$ cat src/rtl/booth_radix4_encoder_seq.sv
`default_nettype none
// ============================================================================
// Module      : booth_radix4_encoder_seq
// Description : Sequential radix-4 Booth recoder for the FMAC multiplier path.
//               Accepts a signed two's-complement multiplier and emits one
//               3-bit action code per beat, least-significant group first,
//               for the downstream partial-product shifter
//               (0, +M, +2M, -M, -2M).
//
// Ports       :
//   clk         in   rising-edge clock
//   rst_n       in   synchronous active-low reset
//   in_valid    in   multiplier operand valid
//   in_ready    out  encoder can accept an operand (never depends on in_valid)
//   multiplier  in   [WIDTH-1:0] signed multiplier, sampled only on accept
//   act_valid   out  action/group_idx/last valid
//   act_ready   in   downstream accepts the current action
//   action      out  [2:0] Booth action code
//                    0:zero 1:+M 2:+2M 3:-M 4:-2M 7:zero (5 and 6 unused)
//   group_idx   out  [IDX_W-1:0] group index i, partial-product weight 4^i
//   last        out  high on the final group (i == GROUPS-1)
//
// Revision    : 1.0  initial release
// ============================================================================
module booth_radix4_encoder_seq #(
  parameter  int WIDTH  = 8,
  localparam int GROUPS = WIDTH / 2,
  localparam int IDX_W  = $clog2(GROUPS)
) (
  input  logic             clk,
  input  logic             rst_n,
  input  logic             in_valid,
  output logic             in_ready,
  input  logic [WIDTH-1:0] multiplier,
  output logic             act_valid,
  input  logic             act_ready,
  output logic [2:0]       action,
  output logic [IDX_W-1:0] group_idx,
  output logic             last
);

  // --------------------------------------------------------------------------
  // Elaboration-time parameter guard: odd or too-narrow widths would leave a
  // dangling half group and break the 4^i weighting.
  // --------------------------------------------------------------------------
  generate
    if ((WIDTH % 2) != 0 || WIDTH < 4) begin : g_width_check
      $error("booth_radix4_encoder_seq: WIDTH must be even and >= 4");
    end
  endgenerate

  // --------------------------------------------------------------------------
  // Constants
  // --------------------------------------------------------------------------
  localparam logic [0:0] c_IDLE = 1'b0;
  localparam logic [0:0] c_EMIT = 1'b1;

  localparam logic [IDX_W-1:0] c_LAST_IDX = IDX_W'(GROUPS - 1);
  localparam logic [IDX_W-1:0] c_IDX_ONE  = IDX_W'(1);

  localparam logic [2:0] c_ACT_ZERO  = 3'd0;
  localparam logic [2:0] c_ACT_PM    = 3'd1;
  localparam logic [2:0] c_ACT_P2M   = 3'd2;
  localparam logic [2:0] c_ACT_NM    = 3'd3;
  localparam logic [2:0] c_ACT_N2M   = 3'd4;
  localparam logic [2:0] c_ACT_ZERO7 = 3'd7;

  // --------------------------------------------------------------------------
  // Registers
  // --------------------------------------------------------------------------
  logic [0:0]       r_state;
  // Operand with an implicit m[-1]=0 appended below the LSB, so the current
  // Booth triplet is always the low three bits.
  logic [WIDTH:0]   r_opnd;
  logic [IDX_W-1:0] r_group_idx;

  // --------------------------------------------------------------------------
  // Combinational signals
  // --------------------------------------------------------------------------
  logic             w_emit;
  logic             w_last;
  logic             w_beat_done;
  logic [2:0]       w_triplet;
  logic [2:0]       w_action;
  logic [WIDTH:0]   w_load_opnd;
  logic [WIDTH:0]   w_shift_opnd;

  assign w_emit      = (r_state == c_EMIT);
  assign w_last      = w_emit && (r_group_idx == c_LAST_IDX);
  assign w_beat_done = w_emit && act_ready;
  assign w_triplet   = r_opnd[2:0];
  assign w_load_opnd = {multiplier, 1'b0};

  // Arithmetic shift by one group: replicate the sign so later triplets of a
  // negative operand still see ones above the original MSB.
  assign w_shift_opnd = {{2{r_opnd[WIDTH]}}, r_opnd[WIDTH:2]};

  // Booth recoding of {m[2i+1], m[2i], m[2i-1]}. All-ones keeps its own
  // code (7) so the shifter can distinguish it from a plain zero group.
  always_comb begin
    w_action = c_ACT_ZERO;
    case (w_triplet)
      3'b000:         w_action = c_ACT_ZERO;
      3'b001, 3'b010: w_action = c_ACT_PM;
      3'b011:         w_action = c_ACT_P2M;
      3'b100:         w_action = c_ACT_N2M;
      3'b101, 3'b110: w_action = c_ACT_NM;
      3'b111:         w_action = c_ACT_ZERO7;
      default:        w_action = c_ACT_ZERO;
    endcase
  end

  // --------------------------------------------------------------------------
  // State, operand and group-index update
  // --------------------------------------------------------------------------
  always_ff @(posedge clk) begin
    if (!rst_n) begin
      r_state     <= c_IDLE;
      r_opnd      <= '0;
      r_group_idx <= '0;
    end else begin
      case (r_state)
        c_IDLE: begin
          if (in_valid) begin
            r_opnd      <= w_load_opnd;
            r_group_idx <= '0;
            r_state     <= c_EMIT;
          end
        end
        c_EMIT: begin
          if (act_ready) begin
            if (!w_last) begin
              r_opnd      <= w_shift_opnd;
              r_group_idx <= r_group_idx + c_IDX_ONE;
            end else if (in_valid) begin
              // Zero-bubble reload: next operand's group 0 follows directly.
              r_opnd      <= w_load_opnd;
              r_group_idx <= '0;
            end else begin
              r_state     <= c_IDLE;
            end
          end
          // Without act_ready every register holds, keeping outputs stable.
        end
        default: begin
          r_state <= c_IDLE;
        end
      endcase
    end
  end

  // --------------------------------------------------------------------------
  // Outputs
  // --------------------------------------------------------------------------
  assign in_ready  = !w_emit || (w_last && w_beat_done);
  assign act_valid = w_emit;
  assign action    = w_emit ? w_action : c_ACT_ZERO;
  assign group_idx = r_group_idx;
  assign last      = w_last;

endmodule
`default_nettype wire

$ cat config.mk
export PLATFORM = ihp-sg13g2
export DESIGN_NAME = booth_radix4_encoder_seq
export DESIGN_NICKNAME = d
export VERILOG_FILES = /design/src/rtl/booth_radix4_encoder_seq.sv
export SDC_FILE = /design/constraint.sdc
export NUM_CORES = 1
export LEC_CHECK = 0
export ABC_AREA = 1
export BUFFER_PORTS_ARGS = -buffer_cell sg13g2_buf_2
export CAP_MARGIN = 0
export CORE_UTILIZATION = 35
export CTS_BUF_LIST = sg13g2_buf_2 sg13g2_buf_4 sg13g2_buf_8
export DETAILED_ROUTE_END_ITERATION = 8
export PLACE_DENSITY_LB_ADDON = 0.2
export SYNTH_ARGS = -nofsm -noshare
export SYNTH_HDL_FRONTEND = slang
export SYNTH_SLANG_ARGS = --single-unit
$ cat constraint.sdc
create_clock -name clk -period 2.1 [get_ports clk]
set_input_delay 0.42 -clock clk [delete_from_list [all_inputs] [get_ports clk]]
set_output_delay 0.42 -clock clk [all_outputs]
set_load 0.01 [all_outputs]
==> impl_results.md, run 1 <==
* Sinks on Clock Net at 15
* Final hold violation count at 0
* DP Area at 1730 um2
* Final setup viols at 0
* Pre-antenna DRT Iters at 4
* Layout Area Growth over Synthesis at 22.8%
* CP arrival at 0.96 ns
* Synth Cell Area at 1450 um2
* Worst Clk Skew at 0.00436 ns
* Taps Inserted at 0
* WL Metal4 at 18 um
* Hold_buf cts at 0
* Status: finished, final reports clean
* Core area at 3860 um2
* Metal3 wire len at 1.04 mm
* Syn avg cell area at 14.9 um2
* Initial antenna violation count at 0
* Final number of max-transition violations at 0
* Clock transition at the registers of the reported paths at 0.05 ns
* Synth top area share at 50.8%
* Leak at 134 nW
* Hpwl dp at 2.02 mm
* Largest net degree at the start of global routing at 9
* I/O Buffers at 19
* Vias at 669
* Pwr/cell area at 342 nW/um2
* Ranking of synthesized cells by area: dfrbpq_1 (51%), nand2_1 (8.5%), a21oi_1 (6.9%)
* Inserted Clock Buffers at 5
* Number of max-fanout violations in the final report at 0
* CP Data Required Time at 1.68 ns
* Worst-skew pair later-pin latency at 0.18 ns
* R2r setup slk at 0.95 ns
* CTS tree: built
* Vias/cell at 4.88
* Post-synthesis register bit count at 15
* All-Layer GR Usage at 4.11%
* Drt first-iter violations at 48
* Die W at 99.3 um
* WL Metal2 at 1.45 mm
* DR WL/cell at 18.3 um
* Crit end category: primary output
* Hold Path Origin: r_opnd[8]
* Setup TNS at 0 ns
* Synth cell types at 18
* Initial core utilization at 37.5%
* Nets at 150
* H-tree lvl count at 2
* Root Driver: buf_2
* Final period utilization at 65.7%
* Crit Path Max Fanout at 7
* Worst-Margin Slew at 0.179 ns
* RSZ-0062 raised after global routing: false
* Drt drc at 0
* DIE AREA at 9860 um2
* Total Routed Length at 2.51 mm
* Max-cap violation count at 0
* Global-route wire length before repair at 4.20 mm
* Critical path startpoint: act_valid
* CTS resizes at 0
* Post-synth top area cell: dfrbpq_1
* Design Area, Final at 1780 um2
* Synth Instances at 97
* Site Rows at 16
* Worst-case vdd ir drop at 2310 uV
* CP Class: flop to primary output
* FF-to-FF Start: act_valid
* Post-Route Utilization at 46.1%
* Ys Warns at 1
* Clk buf depth at 2
* Sequential share of the synthesized area at 50.8%
* Die extent in y at 99.3 um
* Fraction of layout cells with a size suffix above 1 at 27.0%
* Vias in the first global route at 731
* Slew margin rel. at 92.8%
* Gpl congestion at 0.451
* FILL cells at 250
* Grt ovf at 0
* Ports at 20
* # diodes at 0
* Setup Buffers After CTS at 0
* Min cycle time layout at 1.38 ns
* Antenna Violating Nets Remaining at 0
* Hold Crit Class: flop to flop
* Fmax at 0.725 GHz
* Worst setup SP type: flop
-- metrics by stage --
step | hold slack (ns) | power [mW] | setup WS, ns | instances
floorplan | 0.276 | 0.477 | 1.04 | 111
global placement | 0.291 | 0.502 | 0.877 | 131
detailed placement | 0.303 | 0.503 | 0.862 | 131
CTS | 0.317 | 0.613 | 0.703 | 137
global route | 0.343 | 0.638 | 0.583 | 137
finish | 0.314 | 0.608 | 0.721 | 137
-- critical path, cell delays in order (launching register included) --
cell and delay (ns):
dfrbpq_1 0.21, buf_1 0.17, inv_4 0.05, a21oi_2 0.16, nor2_1 0.09, buf_2 0.10
-- cells by family after synthesis --
| group | after synthesis | synth area share (%) |
|---|---|---|
| AOI/OAI and AO/OA | 25 | 17.0 |
| xor gates and xnor gates | 2 | 2.01 |
| buffers and inverters | 15 | 6.64 |
| DFF | 15 | 50.8 |
| other | 1 | 0.501 |
| and+or+nand+nor | 39 | 23.1 |
-- worst paths after layout --
path,end,cells after the start
setup / recovery,in_ready,5
hold / removal,r_opnd[8],2
setup reg to reg,w_action[2],8
hold reg to reg,r_opnd[8],2
-- area by class of cell --
| class | instances | area (um2) | area share (%) |
|---|---|---|---|
| clock buffer | 5 | 45.4 | 2.55 |
| clock inverter | 1 | 5.44 | 0.306 |
| inverter | 14 | 87.1 | 4.90 |
| multi-input combinational | 66 | 610 | 34.3 |
| sequential | 15 | 735 | 41.3 |
| tie | 15 | 109 | 6.12 |
| timing repair buffer | 21 | 187 | 10.5 |
-- cell usage in the layout (no fill, tap or decap) --
| master | count |
|---|---|
| buf_2 | 24 |
| nand2_1 | 17 |
| dfrbpq_1 | 15 |
| tiehi | 15 |
| inv_1 | 13 |
| a21oi_1 | 11 |
| o21ai_1 | 7 |
| nand3_1 | 5 |
| a22oi_1 | 5 |
| nor2_2 | 4 |
| nor2_1 | 4 |
| nand2_2 | 4 |
| inv_4 | 2 |
| a21oi_2 | 2 |
| nor3_1 | 2 |
| nor2b_1 | 2 |
| xnor2_1 | 2 |
| buf_1 | 2 |
| nor2b_2 | 1 |
-- cell usage after synthesis --
cell	instances
nand2_1	17
dfrbpq_1	15
inv_1	12
a21oi_1	11
o21ai_1	7
a22oi_1	5
nand3_1	5
nand2_2	4
nor2_1	4
nor2_2	4
a21oi_2	2
inv_4	2
nor2b_1	2
nor3_1	2
xnor2_1	2
buf_2	1
nor2b_2	1
tiehi	1
-- report_power, final --
part | switching (mW) | total [mW] | internal, mW
combinational | 0.0449 | 0.0744 | 0.0295
clock | 0.0617 | 0.110 | 0.0484
sequential | 0.00797 | 0.424 | 0.416
-- per-layer routing --
layer	global-route usage [%]	share of wire, %
Metal2	11.3	58
Metal3	5.80	42
Metal4	0	0.72
Metal5	0	0
-- flip-flops by register name, indices dropped and copies added, names as in the netlist --
signal,cells
act_valid,1
r_opnd,9
w_action,3
group_idx,2
(Power assumes the default switching activity.)
==> run 2, diff against run 1 <==
==> constraint.sdc (replaced) <==
create_clock -name clk -period 1.2 [get_ports clk]
set_input_delay 0.24 -clock clk [delete_from_list [all_inputs] [get_ports clk]]
set_output_delay 0.24 -clock clk [all_outputs]
set_load 0.01 [all_outputs]
==> run 2 against run 1 <==
Compared with the run above: clock-buffer cell count unchanged; sequential power increased by 75%; utilization unchanged; critical path depth decreased by 1; largest cell class unchanged.
==> impl_results.md, run 2 (same netlist as run 1, synthesis figures left out) <==
* Largest net degree at the start of global routing at 9
* Nets at 150
* Drt first-iter violations at 32
* R2R Path End: r_opnd[5]
* All-Layer GR Usage at 4.25%
* Top reg by flops: r_opnd
* Worst-Margin Slew at 0.182 ns
* CP arrival at 0.87 ns
* R2r setup slk at 0.15 ns
* Total Routed Length at 2.59 mm
* Drt drc at 0
* Inserted Clock Buffers at 5
* CTS tree: built
* Fmax at 0.902 GHz
* Core area at 3860 um2
* Final number of max-transition violations at 0
* # diodes at 0
* Layout Area Growth over Synthesis at 22.8%
* Site Rows at 16
* CP Class: flop to primary output
* Taps Inserted at 0
* Post-Route Utilization at 46.1%
* Number of max-fanout violations in the final report at 0
* Crit end category: primary output
* Hold EP: r_opnd[8]
* Commonest non-fill, non-tap cell in the layout: buf_2
* Global-route wire length before repair at 4.28 mm
* RSZ-0062 raised after global routing: false
* CP Data Required Time at 0.96 ns
* Final hold violation count at 0
* Pre-antenna DRT Iters at 4
* Pwr/cell area at 603 nW/um2
* DIE AREA at 9860 um2
* Max reg flops at 9
* CTS resizes at 0
* H-tree lvl count at 2
* Worst-skew pair later-pin latency at 0.18 ns
* Sequential cell area at 735 um2
* Gpl congestion at 0.452
* Hold path cells at 3
* Worst Clk Skew at 0.00648 ns
* Setup WS post-layout at 0.0910 ns
* Initial core utilization at 37.5%
* Final setup viols at 0
* Antenna Violating Nets Remaining at 0
* Ports at 20
* Worst-case vdd ir drop at 2930 uV
* Vias in the first global route at 723
* Reg2Reg Depth at 6
* Slew margin rel. at 92.7%
* Max-cap violation count at 0
* Most frequent cells in the layout: buf_2 (24), nand2_1 (17), dfrbpq_1 (15), tiehi (15), inv_1 (13)
* Status: finished, final reports clean
* Initial antenna violation count at 0
* Critical path startpoint: act_valid
* I/O Buffers at 19
* Root Driver: buf_2
* DR WL/cell at 18.9 um
* Crit Path Max Fanout at 6
* Multi-input logic area at 610 um2
* Fraction of layout cells with a size suffix above 1 at 27.0%
* Grt ovf at 0
* Setup TNS at 0 ns
* Setup Buffers After CTS at 0
* FF-to-FF Start: group_idx[0]
* Vias at 658
* Die W at 99.3 um
* Sinks on Clock Net at 15
* Min cycle time layout at 1.11 ns
* Die extent in y at 99.3 um
* Hold Crit Class: input pin to flop
* FILL cells at 244
* Hpwl dp at 2.18 mm
* Final period utilization at 92.4%
* Clk buf depth at 2
* Clock transition at the registers of the reported paths at 0.05 ns
* Post-place setup slack at 0.158 ns
* Leak at 136 nW
* Hold_buf cts at 0
* Hold Path Origin: multiplier[7]
* Vias/cell at 4.80
* Worst setup SP type: flop
==> run 2: cell counts in the layout (fill, tap and decap cells not counted) <==
No cell type changed its count.
==> run 2: layout make-up <==
class | instances | area share [%]
flip-flops and latches | 15 | 41.3
repair buffers | 21 | 10.5
inverters | 14 | 4.90
clock inverters | 1 | 0.306
clock buffers | 5 | 2.55
multi-input cells | 66 | 34.3
tie cells | 15 | 6.12
==> run 2: per-layer routing <==
metal / wire length [um] / up-vias / part of all wire (%) / GRT usage, %
Metal1: - / 394 / - / -
Metal2: 1500 / 260 / 58 / 11.6
Metal3: 1070 / 4 / 41 / 6.10
Metal4: 19 / 0 / 0.73 / 0
Metal5: 0 / - / 0 / 0
==> run 2: through the flow <==
stage                     power [mW]  instances  instance area [um2]  hold slack (ns)
final                           1.07        137                 1780            0.268
after global routing            1.12        137                 1780            0.256
after CTS                       1.08        137                 1780            0.259
after detailed placement       0.881        131                 1730            0.297
after global placement         0.879        131                 1730            0.297
after floorplan                0.835        111                 1550            0.276
==> run 2: critical path, stage by stage (launching register included) <==
cell	delay [ns]
dfrbpq_1	0.26
inv_4	0.05
nor2_2	0.16
nor2_1	0.12
buf_2	0.11
==> run 2: where the power goes <==
| group | internal, mW | switching, mW |
|---|---|---|
| Clock | 0.0849 | 0.116 |
| Combinational | 0.0516 | 0.0773 |
| Sequential | 0.727 | 0.0153 |
==> run 2: worst max-delay path by stage <==
| stage | endpoint | slack, ns | cells after the start |
|---|---|---|---|
| 4_1_cts | in_ready | 0.09 | 4 |
| 6_report | in_ready | 0.09 | 4 |
| 3_5_place_dp | r_opnd[5] | 0.16 | 6 |
| 3_3_place_gp | r_opnd[7] | 0.17 | 6 |
| 5_1_grt | r_opnd[5] | 0.02 | 6 |
| 2_1_floorplan | w_action[2] | 0.28 | 7 |
==> run 3, diff against run 2 <==
--- a/config.mk
+++ b/config.mk
@@ -8,7 +8,7 @@
 export ABC_AREA = 1
 export BUFFER_PORTS_ARGS = -buffer_cell sg13g2_buf_2
 export CAP_MARGIN = 0
-export CORE_UTILIZATION = 35
+export CORE_UTILIZATION = 31
 export CTS_BUF_LIST = sg13g2_buf_2 sg13g2_buf_4 sg13g2_buf_8
 export DETAILED_ROUTE_END_ITERATION = 8
 export PLACE_DENSITY_LB_ADDON = 0.2
==> run 3 against run 2 <==
Compared with the run above: sequential power about the same; worst setup slack improved by 0.0057 ns; critical path type unchanged; cell count grew 1.5%; global-route usage shrank 0.43 points; fmax increased by 0.52%; worst hold slack worse by 0.011 ns; via count increased by 7.8%; clock skew decreased by 0.0019 ns; largest cell class unchanged; largest power group unchanged; non-clock buffer count grew 2; critical endpoint unchanged; clock-buffer cell count stayed put; power rose by 0.38%.
==> impl_results.md, run 3 (same netlist as run 1, synthesis figures left out) <==
* Worst-Margin Slew at 0.177 ns
* Setup TNS at 0 ns
* Family with the most delay on the worst path: simple AND/OR/NAND/NOR gates
* Global-route wire length before repair at 4.26 mm
* Setup WS post-layout at 0.0967 ns
* # diodes at 0
* Initial core utilization at 33.3%
* Max reg flops at 9
* Max stage delay on crit path at 0.26 ns
* Die W at 103 um
* Hold path cells at 3
* Worst setup SP type: flop
* Layout Area Growth over Synthesis at 23.9%
* Pre-antenna DRT Iters at 4
* Crit end category: primary output
* CP Buf/Inv Count at 2
* Hold_buf cts at 0
* Commonest non-fill, non-tap cell in the layout: buf_2
* Vias in the first global route at 718
* Max-cap violation count at 0
* Largest net degree at the start of global routing at 9
* CP Class: flop to primary output
* Status: finished, final reports clean
* Reg2Reg Depth at 7
* Site Rows at 17
* All-Layer GR Usage at 3.82%
* Drt drc at 0
* I/O Buffers at 19
* Inserted Clock Buffers at 5
* Fraction of layout cells with a size suffix above 1 at 27.3%
* Final number of max-transition violations at 0
* Number of max-fanout violations in the final report at 0
* Clock transition at the registers of the reported paths at 0.05 ns
* Fmax at 0.906 GHz
* Antenna Violating Nets Remaining at 0
* Final period utilization at 91.9%
* Gpl congestion at 0.436
* Worst path slowest cell: dfrbpq_1
* RSZ-0062 raised after global routing: false
* Hold Crit Class: input pin to flop
* Final setup viols at 0
* Post-place setup slack at 0.190 ns
* Clk buf depth at 2
* Post-Layout Cell Count at 139
* FF-to-FF Start: group_idx[0]
* Worst-skew pair later-pin latency at 0.19 ns
* Hold EP: r_opnd[8]
* Top reg by flops: r_opnd
* Root Driver: buf_2
* Hold Path Origin: multiplier[7]
* Nets at 152
* R2R Path End: w_action[2]
* Worst-case vdd ir drop at 3090 uV
* CP Data Required Time at 0.96 ns
* CTS resizes at 0
* R2r setup slk at 0.18 ns
* DR WL/cell at 19.3 um
* Leak at 164 nW
* Ports at 20
* Hpwl dp at 2.12 mm
* Post-Place Cells at 131
* CP arrival at 0.86 ns
* H-tree lvl count at 2
* Pwr/cell area at 600 nW/um2
* Grt ovf at 0
* Die extent in y at 103 um
* Min cycle time layout at 1.10 ns
* Crit-path cells: inv_4, nor2_2, nor2_1, buf_2
* CTS tree: built
* Core area at 4350 um2
* Vias/cell at 5.10
* Sinks on Clock Net at 15
* Taps Inserted at 0
* CP Depth at 4
* Initial antenna violation count at 0
* Slew margin rel. at 92.9%
* Final Power at 1.08 mW
* Worst Clk Skew at 0.00461 ns
* Vias at 709
* Drt first-iter violations at 58
* Crit Path Max Fanout at 6
* DIE AREA at 10700 um2
* Most frequent cells in the layout: buf_2 (25), nand2_1 (17), dfrbpq_1 (15), tiehi (15), inv_1 (13)
* Total Routed Length at 2.68 mm
* Final hold violation count at 0
## run 3: changes by cell type in the layout (fill, tap and decap cells not counted)
cell   previous run  this run
buf_1             2         3
buf_2            24        25
## run 3: repair_timing
item,in CTS,in global routing
endpoints found under the hold margin,0,0
setup buffers,0,2
endpoints found under the setup margin,0,1
## run 3: where the power goes
part / switching [mW] / total (mW) / internal (mW)
logic: 0.0778 / 0.131 / 0.0536
registers: 0.0156 / 0.742 / 0.727
clock network: 0.117 / 0.202 / 0.0848
total: 0.211 / 1.08 / 0.865
## run 3: area by class of cell
class	instances	area (um2)
Clock inverter	1	5.44
Timing Repair Buffer	23	203
Fill cell	291	2550
Tie cell	15	109
Multi-Input combinational cell	66	610
Sequential cell	15	735
Clock buffer	5	45.4
Inverter	14	87.1
## run 3: routing by layer
metal | track usage, % | up-vias | wire length (um)
Metal5 | 0 | - | 0
Metal4 | 0 | 0 | 34
Metal3 | 5.70 | 10 | 1080
Metal2 | 10.2 | 302 | 1570
Metal1 | - | 397 | -
## run 3: how the worst max path moves through the flow
stage | endpoint | slack, ns | startpoint
floorplan | w_action[2] | 0.28 | act_valid
CTS | in_ready | 0.08 | act_valid
global placement | w_action[2] | 0.21 | rst_n
finish | in_ready | 0.1 | act_valid
global route | in_ready | 0.008 | act_valid
detailed placement | w_action[2] | 0.19 | rst_n
## run 3: worst min-delay path, stage by stage
cell,delay (ns)
buf_2,0.06
o21ai_1,0.09
a21oi_1,0.03
## run 3: per-stage QoR
stage	area (um2)	hold slack, ns	util (%)
after CTS	1780	0.252	40.9
after global placement	1730	0.299	39.8
after detailed placement	1730	0.305	39.8
after floorplan	1550	0.276	-
final	1790	0.257	41.3
after global routing	1790	0.245	41.3
